[src/rtl/mvm_fifo_loader.sv]
// Loads matrix A rows and vector B from memory into the MAC array's per-row input FIFOs.
// Optional read-response watchdog: define MVM_LOADER_TIMEOUT_EN.
module mvm_fifo_loader #(
  parameter int DATA_WIDTH = 8,
  parameter int LANES = 8,
  parameter int ROWS = 8,
  parameter int ADDR_WIDTH = 32,
  parameter logic [ADDR_WIDTH-1:0] BASE_ADDR = '0,
  parameter int TIMEOUT = 255
) (
  input  logic                          clk,
  input  logic                          rst_n,
  input  logic                          start,
  output logic                          busy,
  output logic                          done,
  output logic                          err,
  output logic [ADDR_WIDTH-1:0]         mem_address,
  output logic                          mem_read,
  input  logic [DATA_WIDTH*LANES-1:0]   mem_readdata,
  input  logic                          mem_readdatavalid,
  input  logic                          mem_waitrequest,
  output logic [ROWS:0]                 fifo_wren,
  output logic [DATA_WIDTH-1:0]         fifo_wdata,
  input  logic [ROWS:0]                 fifo_full
);

  localparam int IDX_W  = $clog2(ROWS + 1);
  localparam int LANE_W = (LANES > 1) ? $clog2(LANES) : 1;

  if (TIMEOUT < 1) begin : g_bad_timeout
    $error("mvm_fifo_loader: TIMEOUT must be at least 1");
  end

  typedef enum logic [2:0] {IDLE, REQ, WAIT, PUSH, DONE} state_t;

  state_t                        state;
  logic [IDX_W-1:0]              idx;
  logic [IDX_W-1:0]              idx_next;
  logic [LANE_W-1:0]             lane;
  logic [DATA_WIDTH*LANES-1:0]   word;
  logic                          push_ok;

`ifdef MVM_LOADER_TIMEOUT_EN
  localparam int CNT_W = $clog2(TIMEOUT + 1);
  logic [CNT_W-1:0] wait_cnt;
  logic             err_q;
  assign err = err_q;
`else
  assign err = 1'b0;
`endif

  assign idx_next = idx + IDX_W'(1);
  assign push_ok  = (state == PUSH) && !fifo_full[idx];

  // Only the FIFO of the current word is ever enabled; a full flag simply
  // withholds the write so the lane counter holds and nothing is lost.
  always_comb begin
    fifo_wren = '0;
    if (push_ok) fifo_wren[idx] = 1'b1;
  end

  always_comb begin
    fifo_wdata = '0;
    if (state == PUSH) fifo_wdata = word[int'(lane)*DATA_WIDTH +: DATA_WIDTH];
  end

  always_ff @(posedge clk or negedge rst_n) begin
    if (!rst_n) begin
      state       <= IDLE;
      idx         <= '0;
      lane        <= '0;
      word        <= '0;
      mem_read    <= 1'b0;
      mem_address <= '0;
      busy        <= 1'b0;
      done        <= 1'b0;
`ifdef MVM_LOADER_TIMEOUT_EN
      wait_cnt    <= '0;
      err_q       <= 1'b0;
`endif
    end else begin
      done <= 1'b0;
      unique case (state)
        IDLE: begin
          if (start) begin
            state       <= REQ;
            idx         <= '0;
            lane        <= '0;
            busy        <= 1'b1;
            mem_read    <= 1'b1;
            mem_address <= BASE_ADDR;
`ifdef MVM_LOADER_TIMEOUT_EN
            err_q       <= 1'b0;
`endif
          end
        end

        // Address and read stay registered until the memory lets go of waitrequest.
        REQ: begin
          if (!mem_waitrequest) begin
            mem_read <= 1'b0;
            state    <= WAIT;
`ifdef MVM_LOADER_TIMEOUT_EN
            wait_cnt <= '0;
`endif
          end
        end

        WAIT: begin
          if (mem_readdatavalid) begin
            word  <= mem_readdata;
            lane  <= '0;
            state <= PUSH;
          end
`ifdef MVM_LOADER_TIMEOUT_EN
          else if (wait_cnt == CNT_W'(TIMEOUT - 1)) begin
            err_q <= 1'b1;
            busy  <= 1'b0;
            state <= IDLE;
          end else begin
            wait_cnt <= wait_cnt + CNT_W'(1);
          end
`endif
        end

        PUSH: begin
          if (!fifo_full[idx]) begin
            if (lane == LANE_W'(LANES - 1)) begin
              lane <= '0;
              if (idx == IDX_W'(ROWS)) begin
                state <= DONE;
                busy  <= 1'b0;
                done  <= 1'b1;
              end else begin
                idx         <= idx_next;
                state       <= REQ;
                mem_read    <= 1'b1;
                mem_address <= BASE_ADDR + ADDR_WIDTH'(idx_next);
              end
            end else begin
              lane <= lane + LANE_W'(1);
            end
          end
        end

        DONE: state <= IDLE;

        default: state <= IDLE;
      endcase
    end
  end

endmodule

[config.mk]
export PLATFORM = asap7
export DESIGN_NAME = mvm_fifo_loader
export DESIGN_NICKNAME = d
export VERILOG_FILES = /design/src/rtl/mvm_fifo_loader.sv
export SDC_FILE = /design/constraint.sdc
export NUM_CORES = 1
export LEC_CHECK = 0
export BUFFER_PORTS_ARGS = -buffer_cell BUFx2_ASAP7_75t_R
export CORE_ASPECT_RATIO = 1.4
export CORE_MARGIN = 1.5
export CORE_UTILIZATION = 45
export CORNER = TC
export DETAILED_ROUTE_END_ITERATION = 7
export GPL_TIMING_DRIVEN = 0
export PLACE_DENSITY = 0.72
export SLEW_MARGIN = 20
export SYNTH_ARGS = -nofsm -noshare
export SYNTH_HDL_FRONTEND = slang
export SYNTH_SLANG_ARGS = --single-unit
[constraint.sdc]
# times in ps, capacitances in fF
create_clock -name clk -period 320 [get_ports clk]
set_input_delay 16 -clock clk [delete_from_list [all_inputs] [get_ports clk]]
set_output_delay 16 -clock clk [all_outputs]
set_load 2 [all_outputs]
[asap7_excerpts/config.mk]
# From asap7/config.mk (excerpt)
# A value set with ?= is a default, which the design's own settings replace.
export DONT_USE_CELLS          = *x1p*_ASAP7* *xp*_ASAP7*
export DONT_USE_CELLS          += SDF* ICG*
export IO_PLACER_H             ?= M4
export IO_PLACER_V             ?= M5
export PLACE_DENSITY ?= 0.60
export MIN_ROUTING_LAYER       ?= M2
export MIN_CLK_ROUTING_LAYER   ?= M4
export MAX_ROUTING_LAYER       ?= M7
[asap7_excerpts/tech.lef]
# From asap7/lef/asap7_tech_1x_201209.lef (excerpt)
LAYER M1
  TYPE ROUTING ;
  DIRECTION VERTICAL ;
  PITCH 0.036 ;
  WIDTH 0.018 ;
END M1
LAYER M2
  TYPE ROUTING ;
  DIRECTION HORIZONTAL ;
  WIDTH 0.018 ;
  PITCH 0.045 0.036 ;
END M2
LAYER M3
  TYPE ROUTING ;
  DIRECTION VERTICAL ;
  PITCH 0.036 ;
  WIDTH 0.018 ;
END M3
LAYER M4
  TYPE ROUTING ;
  DIRECTION HORIZONTAL ;
  PITCH 0.048 ;
  WIDTH 0.024 ;
END M4
LAYER M5
  TYPE ROUTING ;
  DIRECTION VERTICAL ;
  PITCH 0.048 ;
  WIDTH 0.024 ;
END M5
LAYER M6
  TYPE ROUTING ;
  DIRECTION HORIZONTAL ;
  PITCH 0.064 ;
  WIDTH 0.032 ;
END M6
LAYER M7
  TYPE ROUTING ;
  DIRECTION VERTICAL ;
  PITCH 0.064 ;
  WIDTH 0.032 ;
  TYPE ROUTING ;
  DIRECTION VERTICAL ;
END M7
# From asap7/lef/asap7sc7p5t_28_R_1x_220121a.lef (excerpt)
SITE asap7sc7p5t
  CLASS CORE ;
  SIZE 0.054 BY 0.270 ;
END asap7sc7p5t
[asap7_excerpts/setRC.tcl]
# From asap7/setRC.tcl (excerpt)
# Resistance in kohm and capacitance in fF, per um of wire. Final timing uses extracted values instead.
set_layer_rc -layer M2 -resistance 4.62311E-02 -capacitance 1.84542E-01
set_layer_rc -layer M3 -resistance 3.63251E-02 -capacitance 1.53955E-01
set_layer_rc -layer M4 -resistance 2.03083E-02 -capacitance 1.89434E-01
set_layer_rc -layer M5 -resistance 1.93005E-02 -capacitance 1.71593E-01
set_layer_rc -layer M6 -resistance 1.18619E-02 -capacitance 1.76146E-01
set_layer_rc -layer M7 -resistance 1.25311E-02 -capacitance 1.47030E-01
set_wire_rc -signal -resistance 3.23151E-02 -capacitance 1.73323E-01
set_wire_rc -clock -resistance 5.13971E-02 -capacitance 1.44549E-01
[asap7_excerpts/cells.lib]
/* An excerpt, not the whole library; the values are those that the flow read. It holds, for a
   selection of cell families, the type with the most instances after synthesis of the first run. It
   also covers part of the worst setup path after layout of the first run. Delay tables are given
   for some arcs of that path. Units and nominal conditions, the same in each file, are given once.
   Everything else is left out. */
/* asap7/lib/NLDM/asap7sc7p5t_AO_RVT_TT_nldm_211120.lib.gz */
library (asap7sc7p5t_AO_RVT_TT_nldm_211120) {
  delay_model : table_lookup;
  capacitive_load_unit (1,ff);
  leakage_power_unit : "1pW";
  time_unit : "1ps";
  voltage_unit : "1V";
  nom_temperature : 25;
  nom_voltage : 0.7;
  operating_conditions (PVT_0P7V_25C) {
    process : 1;
    temperature : 25;
    voltage : 0.7;
  }
  cell (AO21x1_ASAP7_75t_R) {
    area : 0.08748;
    leakage_power () {
      value : 121.333;
    }
    pin (Y) {
      direction : output;
      function : "(A1 * A2) + (B)";
    }
    pin (A1) {
      direction : input;
      capacitance : 0.556025;
    }
    pin (A2) {
      direction : input;
      capacitance : 0.57002;
    }
    pin (B) {
      direction : input;
      capacitance : 0.570737;
    }
  }
}
/* asap7/lib/NLDM/asap7sc7p5t_INVBUF_RVT_TT_nldm_220122.lib.gz */
library (asap7sc7p5t_INVBUF_RVT_TT_nldm_211120) {
  cell (BUFx2_ASAP7_75t_R) {
    area : 0.0729;
    leakage_power () {
      value : 136.426;
    }
    pin (Y) {
      direction : output;
      function : "A";
    }
    pin (A) {
      direction : input;
      capacitance : 0.534279;
    }
  }
}
/* asap7/lib/NLDM/asap7sc7p5t_OA_RVT_TT_nldm_211120.lib.gz */
library (asap7sc7p5t_OA_RVT_TT_nldm_211120) {
  lu_table_template (delay_template_7x7_x1) {
    variable_1 : input_net_transition;
    variable_2 : total_output_net_capacitance;
  }
  cell (OA31x2_ASAP7_75t_R) {
    area : 0.2187;
    pin (Y) {
      direction : output;
      function : "(A1 * B1) + (A2 * B1) + (A3 * B1)";
      timing () {
        related_pin : "A3";
        timing_sense : positive_unate;
        timing_type : combinational;
        cell_rise (delay_template_7x7_x1) {
          index_1 ("5, 10, 20, 40, 80, 160, 320");
          index_2 ("1.44, 2.88, 5.76, 11.52, 23.04, 46.08, 92.16");
          values ( \
            "25.0597, 28.948, 35.5849, 47.5392, 70.5684, 116.254, 207.462", \
            "26.418, 30.3392, 36.9512, 48.9353, 71.9606, 117.645, 208.855", \
            "29.3961, 33.2785, 39.8913, 51.8587, 74.8906, 120.668, 211.832", \
            "35.1633, 39.0822, 45.7021, 57.6546, 80.714, 126.412, 217.638", \
            "43.4085, 47.4747, 54.2281, 66.5204, 89.6147, 135.322, 226.557", \
            "55.3356, 59.6919, 66.6801, 78.7915, 102.048, 148.162, 239.359", \
            "71.7353, 76.673, 84.1675, 96.7368, 119.841, 165.786, 257.357" \
          );
        }
      }
    }
    pin (A1) {
      direction : input;
      capacitance : 0.881756;
    }
    pin (A2) {
      direction : input;
      capacitance : 0.886317;
    }
    pin (A3) {
      direction : input;
      capacitance : 1.06364;
    }
    pin (B1) {
      direction : input;
      capacitance : 0.5018;
    }
  }
}
/* asap7/lib/NLDM/asap7sc7p5t_SEQ_RVT_TT_nldm_220123.lib */
library (asap7sc7p5t_SEQ_RVT_TT_nldm_220123) {
  lu_table_template (delay_template_7x7) {
    variable_1 : input_net_transition;
    variable_2 : total_output_net_capacitance;
  }
  cell (DFFASRHQNx1_ASAP7_75t_R) {
    area : 0.37908;
    leakage_power () {
      value : 288.555;
    }
    pin (QN) {
      direction : output;
      function : "IQN";
      timing () {
        related_pin : "CLK";
        timing_sense : non_unate;
        timing_type : rising_edge;
        cell_fall (delay_template_7x7) {
          index_1 ("5, 10, 20, 40, 80, 160, 320");
          index_2 ("0.72, 1.44, 2.88, 5.76, 11.52, 23.04, 46.08");
          values ( \
            "52.3163, 58.133, 67.2161, 80.6453, 102.26, 141.037, 216.121", \
            "54.0278, 59.8579, 68.9454, 82.3745, 103.994, 142.767, 217.848", \
            "57.3852, 63.2169, 72.3062, 85.7377, 107.359, 146.133, 221.215", \
            "63.0432, 68.8819, 77.9739, 91.4094, 113.046, 151.79, 226.828", \
            "71.2421, 77.1001, 86.1947, 99.6339, 121.274, 160.028, 235.072", \
            "82.509, 88.3227, 97.4044, 110.844, 132.466, 171.227, 246.26", \
            "97.6352, 103.419, 112.47, 125.896, 147.549, 186.348, 261.403" \
          );
        }
      }
    }
    pin (CLK) {
      direction : input;
      capacitance : 0.462899;
    }
    pin (D) {
      direction : input;
      capacitance : 0.561679;
    }
    pin (RESETN) {
      direction : input;
      capacitance : 0.73979;
    }
    pin (SETN) {
      direction : input;
      capacitance : 1.07945;
    }
    ff (IQN,IQNN) {
      clear : "!SETN";
      clocked_on : "CLK";
      next_state : "!D";
      preset : "!RESETN";
    }
  }
}
/* asap7/lib/NLDM/asap7sc7p5t_SIMPLE_RVT_TT_nldm_211120.lib.gz */
library (asap7sc7p5t_SIMPLE_RVT_TT_nldm_211120) {
  cell (AND3x1_ASAP7_75t_R) {
    area : 0.08748;
    leakage_power () {
      value : 100.76;
    }
    pin (Y) {
      direction : output;
      function : "(A * B * C)";
    }
    pin (A) {
      direction : input;
      capacitance : 0.589755;
    }
    pin (B) {
      direction : input;
      capacitance : 0.553015;
    }
    pin (C) {
      direction : input;
      capacitance : 0.55229;
    }
  }
}
# Word level (Yosys, flattened, before mapping)
# Index checks and enable logic that the tools add are counted.
totals:
  reg_bits: 109
  latchBits: 0
  ramBits: 0
  mem_bits_ro: 0
  inputBits: 78
  out_inout_bits: 53
  elab_cells: 80
  memories: 0
classes:
  add_sub_neg: 2
  multipliers: 0
  div_mod_pow: 0
  magnitude_cmp: 2
  n_eq_ne: 12
  shifts: 1
  n_mux: 42
  n_bitwise: 0
  n_reduce_logical: 13
ops:
  columns: ["op", "n"]
  rows:
  - ["2-to-1 mux 32 bit", 4]
  - ["case mux 32 bit (2 select lines)", 1]
  - ["indexed part select 64 x 7 -> 8 bit", 1]
  - ["2-to-1 mux 3 bit", 10]
  - ["2-to-1 mux 4 bit", 4]
  - ["AND reduction 5 bit", 3]
  - ["2-to-1 mux 1 bit", 14]
  - ["case mux 3 bit (4 select lines)", 1]
  - ["!= test 2 bit, second input constant", 5]
  - ["2-to-1 mux 9 bit", 1]
  - ["case mux 3 bit (3 select lines)", 1]
  - ["2-to-1 mux 8 bit", 1]
  - ["case mux 4 bit (2 select lines)", 1]
  - ["== test 3 x 2 -> 1 bit, second input constant", 2]
  - ["AND reduction 6 bit", 1]
  - ["nonzero test 3 bit", 2]
  - ["less-than comparator 4 x 5 -> 1 bit, second input constant", 1]
  - ["adder 4 x 1 -> 4 bit, second input constant", 1]
  - ["binary-select mux 1 bit (select 4 bit)", 1]
  - ["demux 1 bit (select 4 bit)", 1]
  - ["== test 4 bit, second input constant", 1]
  - [">= comparator 4 x 1 -> 1 bit, second input constant", 1]
  - ["!= test 2 x 1 -> 1 bit, second input constant", 2]
  - ["AND reduction 4 bit", 1]
  - ["10 further kinds", 11]

# Depth between registers and ports, before layout
# Gate-level depths: netlist of the first run.
logic_depth:
  depth_word: 5
  ltp_mapped: 8
  ltp_nobuf: 6

# Worst setup path after synthesis of the first run
# No wires, ideal clock.
synth_path:
  kind: "reg-to-reg"
  startpoint: "register mem_address[1] (netlist name)"
  endpoint: "register mem_address[2]"
  setup_ps: 28.4
  arrival_ps: 264.2
  required_ps: 291.6
  setup_slack_ps: 27.4
  stages_incl_launch_ff: 9
  n_path_buf: 2
  synth_period_minus_slack_ps: 292.6
  cell_sequence: "DFFASRHQNx1 BUFx6f AND2x4 AOI21x1 AND2x2 OR5x1 BUFx6f OA211x2 OAI22x1"
synth_lines:
  columns: ["element", "line_no", "rtl"]
  rows:
  - ["end signal, assigned", "138", "mem_address <= BASE_ADDR + ADDR_WIDTH'(idx_next);"]
  - ["end, declared", "17", "output logic [ADDR_WIDTH-1:0] mem_address,"]

# Cells and area after synthesis of the first run, for the excerpt's cell types
synth_cells_by_type:
  columns: ["lib_cell", "n", "total_area_um2"]
  rows:
  - ["DFFASRHQNx1", 77, 29.189]
  - ["AO21x1", 70, 6.124]
  - ["BUFx2", 56, 4.082]
  - ["AND3x1", 51, 4.461]
  - ["OA31x2", 1, 0.219]
  - ["types not in the excerpt (28)", 243, 21.535]
  - ["total", 498, 65.610]

# Slew, load and delay along the final worst setup path of the first run
# Loads are pin plus wire capacitance. Wire resistance can move a delay away from a plain table lookup.
layout_path_start:
  kind: "reg-to-output"
  launch_clk_at_ps: 63.6
layout_path_arcs:
  columns: ["lib_cell", "arc", "edge_in_out", "wire_delay_in_ps", "input_slew_ps", "load_fF", "arc_delay_ps", "out_arrival_ps"]
  rows:
  - ["DFFASRHQNx1", "CLK -> QN", "rise -> fall", 0.0, 22.1, 1.89, 66.6, 130.3]
  - ["BUFx3", "A -> Y", "fall -> fall", 0.1, 31.5, 1.94, 26.3, 156.7]
  - ["AND2x2", "B -> Y", "fall -> fall", 0.1, 9.9, 0.62, 18.9, 175.7]
  - ["AO21x1", "B -> Y", "fall -> fall", 0.0, 7.2, 1.43, 24.3, 200.0]
  - ["OAI22x1", "B2 -> Y", "fall -> rise", 0.2, 14.8, 2.15, 20.8, 221.0]
  - ["OA31x2", "A3 -> Y", "rise -> rise", 0.3, 30.7, 2.62, 35.6, 256.9]
  - ["BUFx6f", "A -> Y", "rise -> rise", 0.2, 18.8, 5.33, 21.2, 278.3]
  - ["AND5x1", "E -> Y", "rise -> rise", 0.5, 12.5, 0.71, 41.4, 320.2]
  - ["BUFx3", "A -> Y", "rise -> rise", 0.1, 16.7, 2.23, 20.5, 340.7]
layout_path_end:
  arrival_ps: 341.0
  required_ps: 304.0
  setup_slack_ps: -37.0

==> results of run 1 <==
[sequential cells by signal, summed over array words and instances (netlist names)]
| signal | count |
|---|---|
| busy | 1 |
| state | 3 |
| mem_read | 1 |
| mem_address | 4 |
| done | 1 |
| word | 64 |
| lane | 3 |
[per-stage QoR]
stage / power (mW) / setup TNS [ps] / util / area [um^2] / worst slack [ps]
after global routing: 1.71 / -563 / 0.662 / 94.4 / -48.7
after CTS: 1.64 / -350 / 0.656 / 93.5 / -36.8
after floorplan: 1.23 / 0 / - / 70.2 / 27.4
after global placement: 1.37 / 0 / 0.565 / 80.5 / 11.5
after detailed placement: 1.38 / 0 / 0.569 / 81.1 / 9.38
final: 1.65 / -366 / 0.662 / 94.4 / -37.0
[layer usage]
metal,GRT usage,share of wire,up-vias
M1,-,-,2283
M2,0.188,0.34,3163
M3,0.194,0.52,369
M4,0.0314,0.093,83
M5,0.0325,0.048,0
M6,0,0,0
M7,0,0,-
[cells in the final DEF, fill, tap and decap left out, drive strengths merged, types with 3 or more instances in the layout]
cell type,instances
AND2,13
AND3,51
AND4,9
AND5,4
AO21,70
BUF,330
DFFASRHQN,77
INV,50
NAND2,45
NOR2,36
OA21,6
OA211,36
OAI21,3
OAI22,4
OR3,19
TIEHI,77
TIELO,29
[worst max-delay path, stage by stage, from the launching register on]
cell	delay [ps]
DFFASRHQNx1_ASAP7_75t_R	67
BUFx3_ASAP7_75t_R	26
AND2x2_ASAP7_75t_R	19
AO21x1_ASAP7_75t_R	24
OAI22x1_ASAP7_75t_R	21
OA31x2_ASAP7_75t_R	36
BUFx6f_ASAP7_75t_R	21
AND5x1_ASAP7_75t_R	41
BUFx3_ASAP7_75t_R	21
[cells by family after synthesis]
family	share of synthesized area
other	0.00133
AO/OA/AOI/OAI	0.192
AND/OR/NAND/NOR	0.252
flip-flops	0.445
buffers and inverters	0.110
[power by group through the flow]
stage               Sequential, mW  Combinational [mW]  Clock [mW]
floorplan                    0.533               0.692           0
global placement             0.544               0.826           0
detailed placement           0.546               0.838           0
CTS                          0.534               0.910       0.201
global route                 0.541               0.958       0.209
finish                       0.534               0.919       0.201
[worst max path at each step]
stage	slack, ps	end	depth (start not counted)
finish	-37	fifo_wren[4]	8
global route	-49	fifo_wren[4]	8
CTS	-37	fifo_wren[0]	8
detailed placement	9	fifo_wren[2]	8
global placement	12	fifo_wren[4]	8
floorplan	27	mem_address[2]$_DFFE_PN0P_	8
[final cells by class]
| class | instances | area (um^2) | share of cell area |
|---|---|---|---|
| Sequential cell | 77 | 29.2 | 0.309 |
| Multi-Input combinational cell | 306 | 29.1 | 0.308 |
| Timing Repair Buffer | 251 | 19.1 | 0.203 |
| Buffer | 65 | 5.23 | 0.0554 |
| Tie cell | 106 | 4.64 | 0.0491 |
| Tap cell | 104 | 3.03 | 0.0321 |
| Inverter | 48 | 2.19 | 0.0232 |
| Clock buffer | 14 | 1.75 | 0.0185 |
| Clock inverter | 2 | 0.146 | 0.00154 |
[timing repair]
action | in CTS | in global routing
pin swaps | 6 | 0
resized for setup | 19 | 0
hold buffers | 126 | 11
hold endpoints to repair | 105 | 11
setup endpoints to repair | 17 | 17
setup buffers | 11 | 1
==> flow_summary.yaml, run 1 <==
job:
  max_cap_violations: 0
power:
  p_sw_mw: 0.625
  power_frac_clock: 0.121
  portion_of_total_power_attributed_to_combinational_logic: 0.556
  worst_ir_drop_on_vdd_v: 0.00786
  leakage_nw: 71.0
  power.density_cell_area_nw_per_um2: 17500
  net_switching_fraction_of_the_power: 0.378
  intPower_mw: 1.03
  power.share.sequential: 0.323
grt:
  grt_pass1_vias: 5651
  pin_count_of_the_biggest_net_entering_global_routing: 38
  grt_util_all_layers: 0.0916
  grt_pass1_wl_um: 2740
  grt_overflow: 0
routing:
  drc_errors: 0
  wirelength_m2_um: 597
  wl_m4_um: 161
  vias: 5898
  first_iter_violations: 102
  detail_route.first_pass.iterations: 3
  dr_wl_m3_um: 897
  antenna_violating_nets_post_route: 0
  routed_wl_um: 1740
  route.detailed.wl_per_inst_um: 1.79
  post_drt_via_cell_ratio: 6.06
worst_setup_path:
  rrSetupSlack_ps: 14
  critical_path.endpoint_type: "output port"
  startpoint_types: "register"
  timing.rr.end: "done$_DFF_PN0_"
  path_max_fanout: 8
  critical_path_class: "register to output port"
  critical_path_arrival_ps: 341
  r2r_cells: 10
  regToRegStartpoint: "mem_address[1]$_DFFE_PN0P_"
  worst_ep_required_time_ps: 304
  crit_start: "mem_address[1]$_DFFE_PN0P_"
finish:
  final_net_count: 942
  area_growth_pct: 43.9
  n_antenna_cell: 0
  drive_gt1_frac: 0.457
  finalNonFillerCells: 973
  filler_cell_count: 773
worst_hold_path:
  min_path_cells: 4
  hold-path-endpoint: "word[1]$_DFFE_PN0P_"
  hold_path_startpoint: "mem_readdata[1]"
  min-delay-path-class: "input port to register"
yosys:
  yosys.cell_count.top_type: "DFFASRHQNx1_ASAP7_75t_R"
  ys.warnings.count: 1
  synth_top_flop_cell: "DFFASRHQNx1_ASAP7_75t_R"
  synthesized_area_per_cell_um2: 0.132
  synth-async-reset-ratio: 1.00
  synth.top_cells.by_area: "DFFASRHQNx1_ASAP7_75t_R (44%), AO21x1_ASAP7_75t_R (9.3%), AND3x1_ASAP7_75t_R (6.8%), OA211x2_ASAP7_75t_R (6.4%), BUFx2_ASAP7_75t_R (6.2%)"
  synth_top_area_cell: "DFFASRHQNx1_ASAP7_75t_R"
  seq_area_frac_synth: 0.445
  synth_seq_cells: 77
  synthDistinctLibCells: 33
  syn_area_um2: 65.6
  synthesis.instances: 498
  post-synth-top-area-fraction: 0.445
  yosys-top-cells-count: "DFFASRHQNx1_ASAP7_75t_R (77), AO21x1_ASAP7_75t_R (70), BUFx2_ASAP7_75t_R (56)"
timing:
  setup_violations: 17
  portion_of_the_clock_cycle_consumed_by_the_worst_path_in_the_final_layout: 1.12
  tightest_slew_ps: 67.3
  min_period_ps: 357
  rsz0062_at_grt: "yes"
  max_slew_margin: 0.790
  final-max-slew-violation-count: 0
  finalClockSkew_ps: 4.31
  fin_worst_hold_slack_ps: 2.83
  setup_slack_ps: -37.0
  hold_violations: 0
  achievable-frequency_mhz: 2800
die:
  floorplan.die.width_um: 13.2
  placement_rows: 52
  start_util: 0.460
  floorplan.io_pins: 131
  floorplan.core_area_um2: 143
  die_h_um: 17.3
  floorplan.die_area_um2: 228
placed_design:
  gp_congestion: 0.546
  place.port_buffers: 100
  dp_cells: 808
  hpwlAfterDp_um: 1310
clock_network:
  number_of_buffers_created_by_cts: 9
  max-clock-path-buffers: 2
  tritoncts_sinks: 77
  clkSlewWorstSetupHoldPaths_ps: 24
  cts_tree: "built"
  cts.root.buffer_cell: "BUFx4_ASAP7_75t_R"
  clk-insertion-delay-late_ps: 65
  cts-htree-levels: 3
outcome:
  outcome: "finished, violations left"
  failing_checks: "setup timing"
Note: power is estimated with default switching activity, not from simulation.
==> run 2: changes to the inputs <==
--- a/config.mk
+++ b/config.mk
@@ -6,13 +6,14 @@
 export NUM_CORES = 1
 export LEC_CHECK = 0
 export BUFFER_PORTS_ARGS = -buffer_cell BUFx2_ASAP7_75t_R
+export CAP_MARGIN = 15
 export CORE_ASPECT_RATIO = 1.4
 export CORE_MARGIN = 1.5
-export CORE_UTILIZATION = 45
+export CORE_UTILIZATION = 50
 export CORNER = TC
 export DETAILED_ROUTE_END_ITERATION = 7
 export GPL_TIMING_DRIVEN = 0
-export PLACE_DENSITY = 0.72
+export PLACE_DENSITY = 0.79
 export SLEW_MARGIN = 20
 export SYNTH_ARGS = -nofsm -noshare
 export SYNTH_HDL_FRONTEND = slang
==> run 2 against run 1 <==
- critical path type unchanged
- largest power group unchanged
- register-to-register slack barely moved
- total power fell by 1.3%
- setup slack improved by 0.13 ps
- clock skew rose by 0.17 ps
- the run still ends with setup timing unresolved
- fmax barely moved
- critical path depth did not move
- hold slack got worse by 1.1 ps
- via count rose by 1.7%
- sequential power barely moved
==> flow_summary.yaml, run 2 (synthesized netlist as in run 1, its figures left out) <==
routing:
  wl_m4_um: 215
  post_drt_via_cell_ratio: 6.31
  first_iter_violations: 135
  dr_wl_m3_um: 938
  antenna_violating_nets_post_route: 0
  drc_errors: 0
  wirelength_m2_um: 534
  route.detailed.wl_per_inst_um: 1.88
  vias: 6001
  routed_wl_um: 1780
  detail_route.first_pass.iterations: 5
worst_setup_path:
  startpoint_types: "register"
  critical_path.endpoint_type: "output port"
  critical_path_class: "register to output port"
  path_max_fanout: 3
  critical_path_arrival_ps: 341
  critical-path-slowest-cell: "DFFASRHQNx1_ASAP7_75t_R"
  cp_cell_instances: "BUFx3 -> AND2x2 -> AO21x1 -> OAI22x1 -> OA31x2 -> AND2x2 -> AND5x1 -> BUFx3"
  max_stage_delay_ps: 72
  worst_ep_required_time_ps: 304
grt:
  grt_pass1_wl_um: 2750
  pin_count_of_the_biggest_net_entering_global_routing: 38
  grt_util_all_layers: 0.0995
  grt_overflow: 0
  grt_pass1_vias: 5636
finish:
  core_util_final: 0.729
  layout_common_cells: "BUFx2_ASAP7_75t_R (268), DFFASRHQNx1_ASAP7_75t_R (77), TIEHIx1_ASAP7_75t_R (77)"
  final_common_cell: "BUFx2_ASAP7_75t_R"
  multi_input_area_um2: 29.5
  filler_cell_count: 678
  final_net_count: 928
  area_growth_pct: 42.1
  max_ffs_per_register: 64
  max_flop_register: "word"
  drive_gt1_frac: 0.449
  n_antenna_cell: 0
  biggestRegsByFlops: "word (64), mem_address (4)"
  seqCellArea_um2: 29.2
clock_network:
  cts_tree: "built"
  cts-htree-levels: 3
  cts.root.buffer_cell: "BUFx4_ASAP7_75t_R"
  number_of_buffers_created_by_cts: 9
  clk-insertion-delay-late_ps: 63
  clkSlewWorstSetupHoldPaths_ps: 22
  tritoncts_sinks: 77
  max-clock-path-buffers: 2
timing:
  portion_of_the_clock_cycle_consumed_by_the_worst_path_in_the_final_layout: 1.12
  achievable-frequency_mhz: 2800
  min_period_ps: 357
  setup_slack_ps: -36.8
  hold_violations: 0
  rsz0062_at_grt: "yes"
  setup_violations: 17
  finalClockSkew_ps: 4.48
  max_slew_margin: 0.774
  final-max-slew-violation-count: 0
  tightest_slew_ps: 72.5
worst_hold_path:
  min-delay-path-class: "input port to register"
outcome:
  failing_checks: "setup timing"
  outcome: "finished, violations left"
die:
  placement_rows: 49
  floorplan.die.width_um: 12.7
  floorplan.core_area_um2: 128
  floorplan.die_area_um2: 210
  floorplan.io_pins: 131
  start_util: 0.513
  die_h_um: 16.6
power:
  leakage_nw: 69.7
  worst_ir_drop_on_vdd_v: 0.00657
  power.density_cell_area_nw_per_um2: 17500
placed_design:
  gp_congestion: 0.556
  pre_cts_ws_ps: 9.68
  hpwlAfterDp_um: 1300
  place.port_buffers: 100
job:
  max_cap_violations: 0
==> run 2: cell count changes in the layout (fill, tap and decap cells not counted), sizes merged <==
cell	delta
INV	-1
BUF	-15
==> run 2: area by class of cell <==
cell class	instances	area share
plain buffers	65	0.0561
clock buffers	13	0.0152
clock inverters	1	0.000938
inverters	48	0.0236
multi-input cells	306	0.316
flip-flops and latches	77	0.313
well taps	98	0.0307
tie cells	106	0.0497
repair buffers	237	0.195
==> run 2: final timing paths <==
| kind | cells after the start | from | to | slack (ps) |
|---|---|---|---|---|
| setup / recovery | 8 | mem_address[1]$_DFFE_PN0P_ | fifo_wren[0] | -37 |
| hold / removal | 3 | mem_readdatavalid | word[25]$_DFFE_PN0P_ | 2 |
| setup reg to reg | 6 | mem_address[0]$_DFFE_PN0P_ | lane[1]$_DFFE_PN0P_ | 13 |
| hold reg to reg | 1 | mem_read$_DFFE_PN0P_ | mem_read$_DFFE_PN0P_ | 58 |
| max in group asynchronous | 5 | rst_n | busy$_DFFE_PN0P_ | 264 |
| min in group asynchronous | 5 | rst_n | word[5]$_DFFE_PN0P_ | 11 |
==> run 2: worst max-delay path, delay by kind of cell (launching register included) <==
family / cells / cell delay [ps]
buffers and inverters: 2 / 50
AO/OA/AOI/OAI: 3 / 78
AND/OR/NAND/NOR: 3 / 78
flip-flops: 1 / 72
==> run 2: layer usage <==
metal | track usage | share of wire
M5 | 0.0393 | 0.054
M7 | 0 | 0
M3 | 0.220 | 0.53
M6 | 0 | 0
M4 | 0.0299 | 0.12
M2 | 0.193 | 0.30
==> run 2: what timing repair did <==
item | in CTS | in global routing
cloned | 1 | 0
pin swaps | 7 | 3
hold buffers | 108 | 16
endpoints found under the setup margin | 17 | 17
setup buffers | 10 | 0
gates resized for setup | 18 | 6
endpoints found under the hold margin | 142 | 16
==> run 2: metrics by stage <==
stage	TNS, ps	cell area (um^2)	hold WS (ps)	total power, mW	instances
after floorplan	0	70.2	-5.16	1.23	602
after global placement	0	80.3	40.5	1.37	800
after detailed placement	0	80.9	23.9	1.38	802
after CTS	-362	92.0	0.0487	1.62	935
after global routing	-578	93.2	0.0214	1.69	951
final	-369	93.2	1.70	1.63	951
==> run 2: power breakdown <==
group          internal [mW]  switching [mW]
registers              0.453          0.0835
logic                  0.473           0.452
clock network         0.0789          0.0914
==> run 3: changes to the inputs <==
--- a/config.mk
+++ b/config.mk
@@ -13,7 +13,9 @@
 export CORNER = TC
 export DETAILED_ROUTE_END_ITERATION = 7
 export GPL_TIMING_DRIVEN = 0
+export HOLD_SLACK_MARGIN = 8.0
 export PLACE_DENSITY = 0.79
+export SKIP_CTS_REPAIR_TIMING = 1
 export SLEW_MARGIN = 20
 export SYNTH_ARGS = -nofsm -noshare
 export SYNTH_HDL_FRONTEND = slang
==> run 3 against run 2 <==
- the flow finishes with violations (hold timing, setup timing)
- flip-flop and latch count unchanged
- largest cell class unchanged
- critical endpoint unchanged
- largest power group unchanged
- die area did not move
- wire length up 4.3%
- non-clock buffer count is 42 higher
- setup slack worse by 7.0 ps
==> flow_summary.yaml, run 3 (synthesized netlist as in run 1, its figures left out) <==
outcome:
  outcome: "finished, violations left"
  failing_checks: "hold timing, setup timing"
finish:
  seqCellArea_um2: 29.2
  drive_gt1_frac: 0.476
  final_net_count: 970
  multi_input_area_um2: 29.5
  area_growth_pct: 46.8
  max_flop_register: "word"
  filler_cell_count: 627
  biggestRegsByFlops: "word (64), mem_address (4)"
  final_common_cell: "BUFx2_ASAP7_75t_R"
  layout_common_cells: "BUFx2_ASAP7_75t_R (313), DFFASRHQNx1_ASAP7_75t_R (77), TIEHIx1_ASAP7_75t_R (77)"
  n_antenna_cell: 0
  max_ffs_per_register: 64
placed_design:
  hpwlAfterDp_um: 1300
  gp_congestion: 0.556
  place.port_buffers: 100
power:
  leakage_nw: 72.6
  power.density_cell_area_nw_per_um2: 17800
  power_after_layout_mw: 1.71
  worst_ir_drop_on_vdd_v: 0.00681
die:
  die_h_um: 16.6
  floorplan.die.width_um: 12.7
  floorplan.core_area_um2: 128
  floorplan.die_area_um2: 210
  placement_rows: 49
  floorplan.io_pins: 131
  start_util: 0.513
clock_network:
  clk-insertion-delay-late_ps: 63
  cts.root.buffer_cell: "BUFx4_ASAP7_75t_R"
  tritoncts_sinks: 77
  number_of_buffers_created_by_cts: 9
  max-clock-path-buffers: 2
  cts_tree: "built"
  clkSlewWorstSetupHoldPaths_ps: 22
  cts-htree-levels: 3
grt:
  pin_count_of_the_biggest_net_entering_global_routing: 38
  grt_util_all_layers: 0.0904
  grt_pass1_wl_um: 2490
  grt_pass1_vias: 4962
  grt_overflow: 0
worst_setup_path:
  critical_path_class: "register to output port"
  path_buf_inv: 2
  critical_path.endpoint_type: "output port"
  max_stage_delay_ps: 71
  startpoint_types: "register"
  worst_ep_required_time_ps: 304
  cp_top_family: "simple AND/OR/NAND/NOR gates"
  path_max_fanout: 7
  critical_path_arrival_ps: 348
  cp_cell_instances: "BUFx6f -> AND2x4 -> AO21x1 -> OAI22x1 -> OA31x2 -> AND2x2 -> AND5x1 -> BUFx3"
  critical-path-slowest-cell: "DFFASRHQNx1_ASAP7_75t_R"
routing:
  post_drt_via_cell_ratio: 6.27
  first_iter_violations: 137
  antenna_violating_nets_post_route: 0
  drc_errors: 0
  detail_route.first_pass.iterations: 4
  vias: 6229
  route.detailed.wl_per_inst_um: 1.87
  routed_wl_um: 1860
timing:
  min_period_ps: 364
  achievable-frequency_mhz: 2750
  finalClockSkew_ps: 4.51
  setup_violations: 17
  final-max-slew-violation-count: 0
  setup_slack_ps: -43.8
  tightest_slew_ps: 81.9
  setup_tns_ps: -396
  rsz0062_at_grt: "yes"
  fin_worst_hold_slack_ps: -1.84
  portion_of_the_clock_cycle_consumed_by_the_worst_path_in_the_final_layout: 1.14
  hold_violations: 1
  max_slew_margin: 0.744
job:
  max_cap_violations: 0
worst_hold_path:
  min-delay-path-class: "input port to register"
[run 3: changes by cell type in the layout (fill, tap and decap cells not counted)]
| cell | before | now |
|---|---|---|
| INVx1_ASAP7_75t_R | 45 | 44 |
| AND2x2_ASAP7_75t_R | 12 | 11 |
| BUFx4f_ASAP7_75t_R | 1 | 0 |
| BUFx3_ASAP7_75t_R | 26 | 24 |
| AND2x4_ASAP7_75t_R | 1 | 2 |
| INVx2_ASAP7_75t_R | 0 | 1 |
| BUFx2_ASAP7_75t_R | 268 | 313 |
[run 3: final timing paths]
path	from	cells after the start	to	slack, ps
min	fifo_full[8]	3	lane[1]$_DFFE_PN0P_	-2
max in group asynchronous	rst_n	6	word[60]$_DFFE_PN0P_	224
max reg2reg	mem_address[1]$_DFFE_PN0P_	9	lane[0]$_DFFE_PN0P_	12
min in group asynchronous	rst_n	5	word[62]$_DFFE_PN0P_	10
max	mem_address[1]$_DFFE_PN0P_	8	fifo_wren[0]	-44
min reg2reg	mem_read$_DFFE_PN0P_	1	mem_read$_DFFE_PN0P_	58
[run 3: worst min-delay path: cells and delay by family]
family / cells / cell delay (ps)
AO/OA/AOI/OAI: 1 / 28
AND/OR/NAND/NOR: 1 / 17
buffers and inverters: 1 / 14
[run 3: layout make-up]
| class | instances | area share |
|---|---|---|
| Tie cell | 106 | 0.0482 |
| Multi-Input combinational cell | 306 | 0.306 |
| Clock buffer | 13 | 0.0147 |
| Inverter | 48 | 0.0230 |
| Sequential cell | 77 | 0.303 |
| Buffer | 65 | 0.0541 |
| Timing Repair Buffer | 279 | 0.220 |
| Tap cell | 98 | 0.0297 |
| Clock inverter | 1 | 0.000909 |
[run 3: per-stage QoR]
step                setup slack [ps]  instances  cell area, um^2  utilization
global placement                11.1        800             80.3        0.628
global route                   -54.2        993             96.3        0.753
finish                         -43.8        993             96.3        0.753
CTS                            -61.8        816             82.4        0.644
detailed placement              9.68        802             80.9        0.633
floorplan                       27.4        602             70.2            -
[run 3: where the power goes]
part	switching, mW	internal, mW	leakage [nW]	total (mW)
registers	0.0866	0.453	13.1	0.540
clock network	0.0913	0.0789	1.79	0.170
logic	0.474	0.525	57.8	0.999
[run 3: per-layer routing]
layer	vias to the layer above	routed length, um	share of wire	track usage
M7	-	0	0	0
M3	526	983	0.53	0.193
M1	2337	-	-	-
M5	2	103	0.055	0.0374
M2	3250	558	0.30	0.180
M4	112	216	0.12	0.0282
M6	2	0	0	0
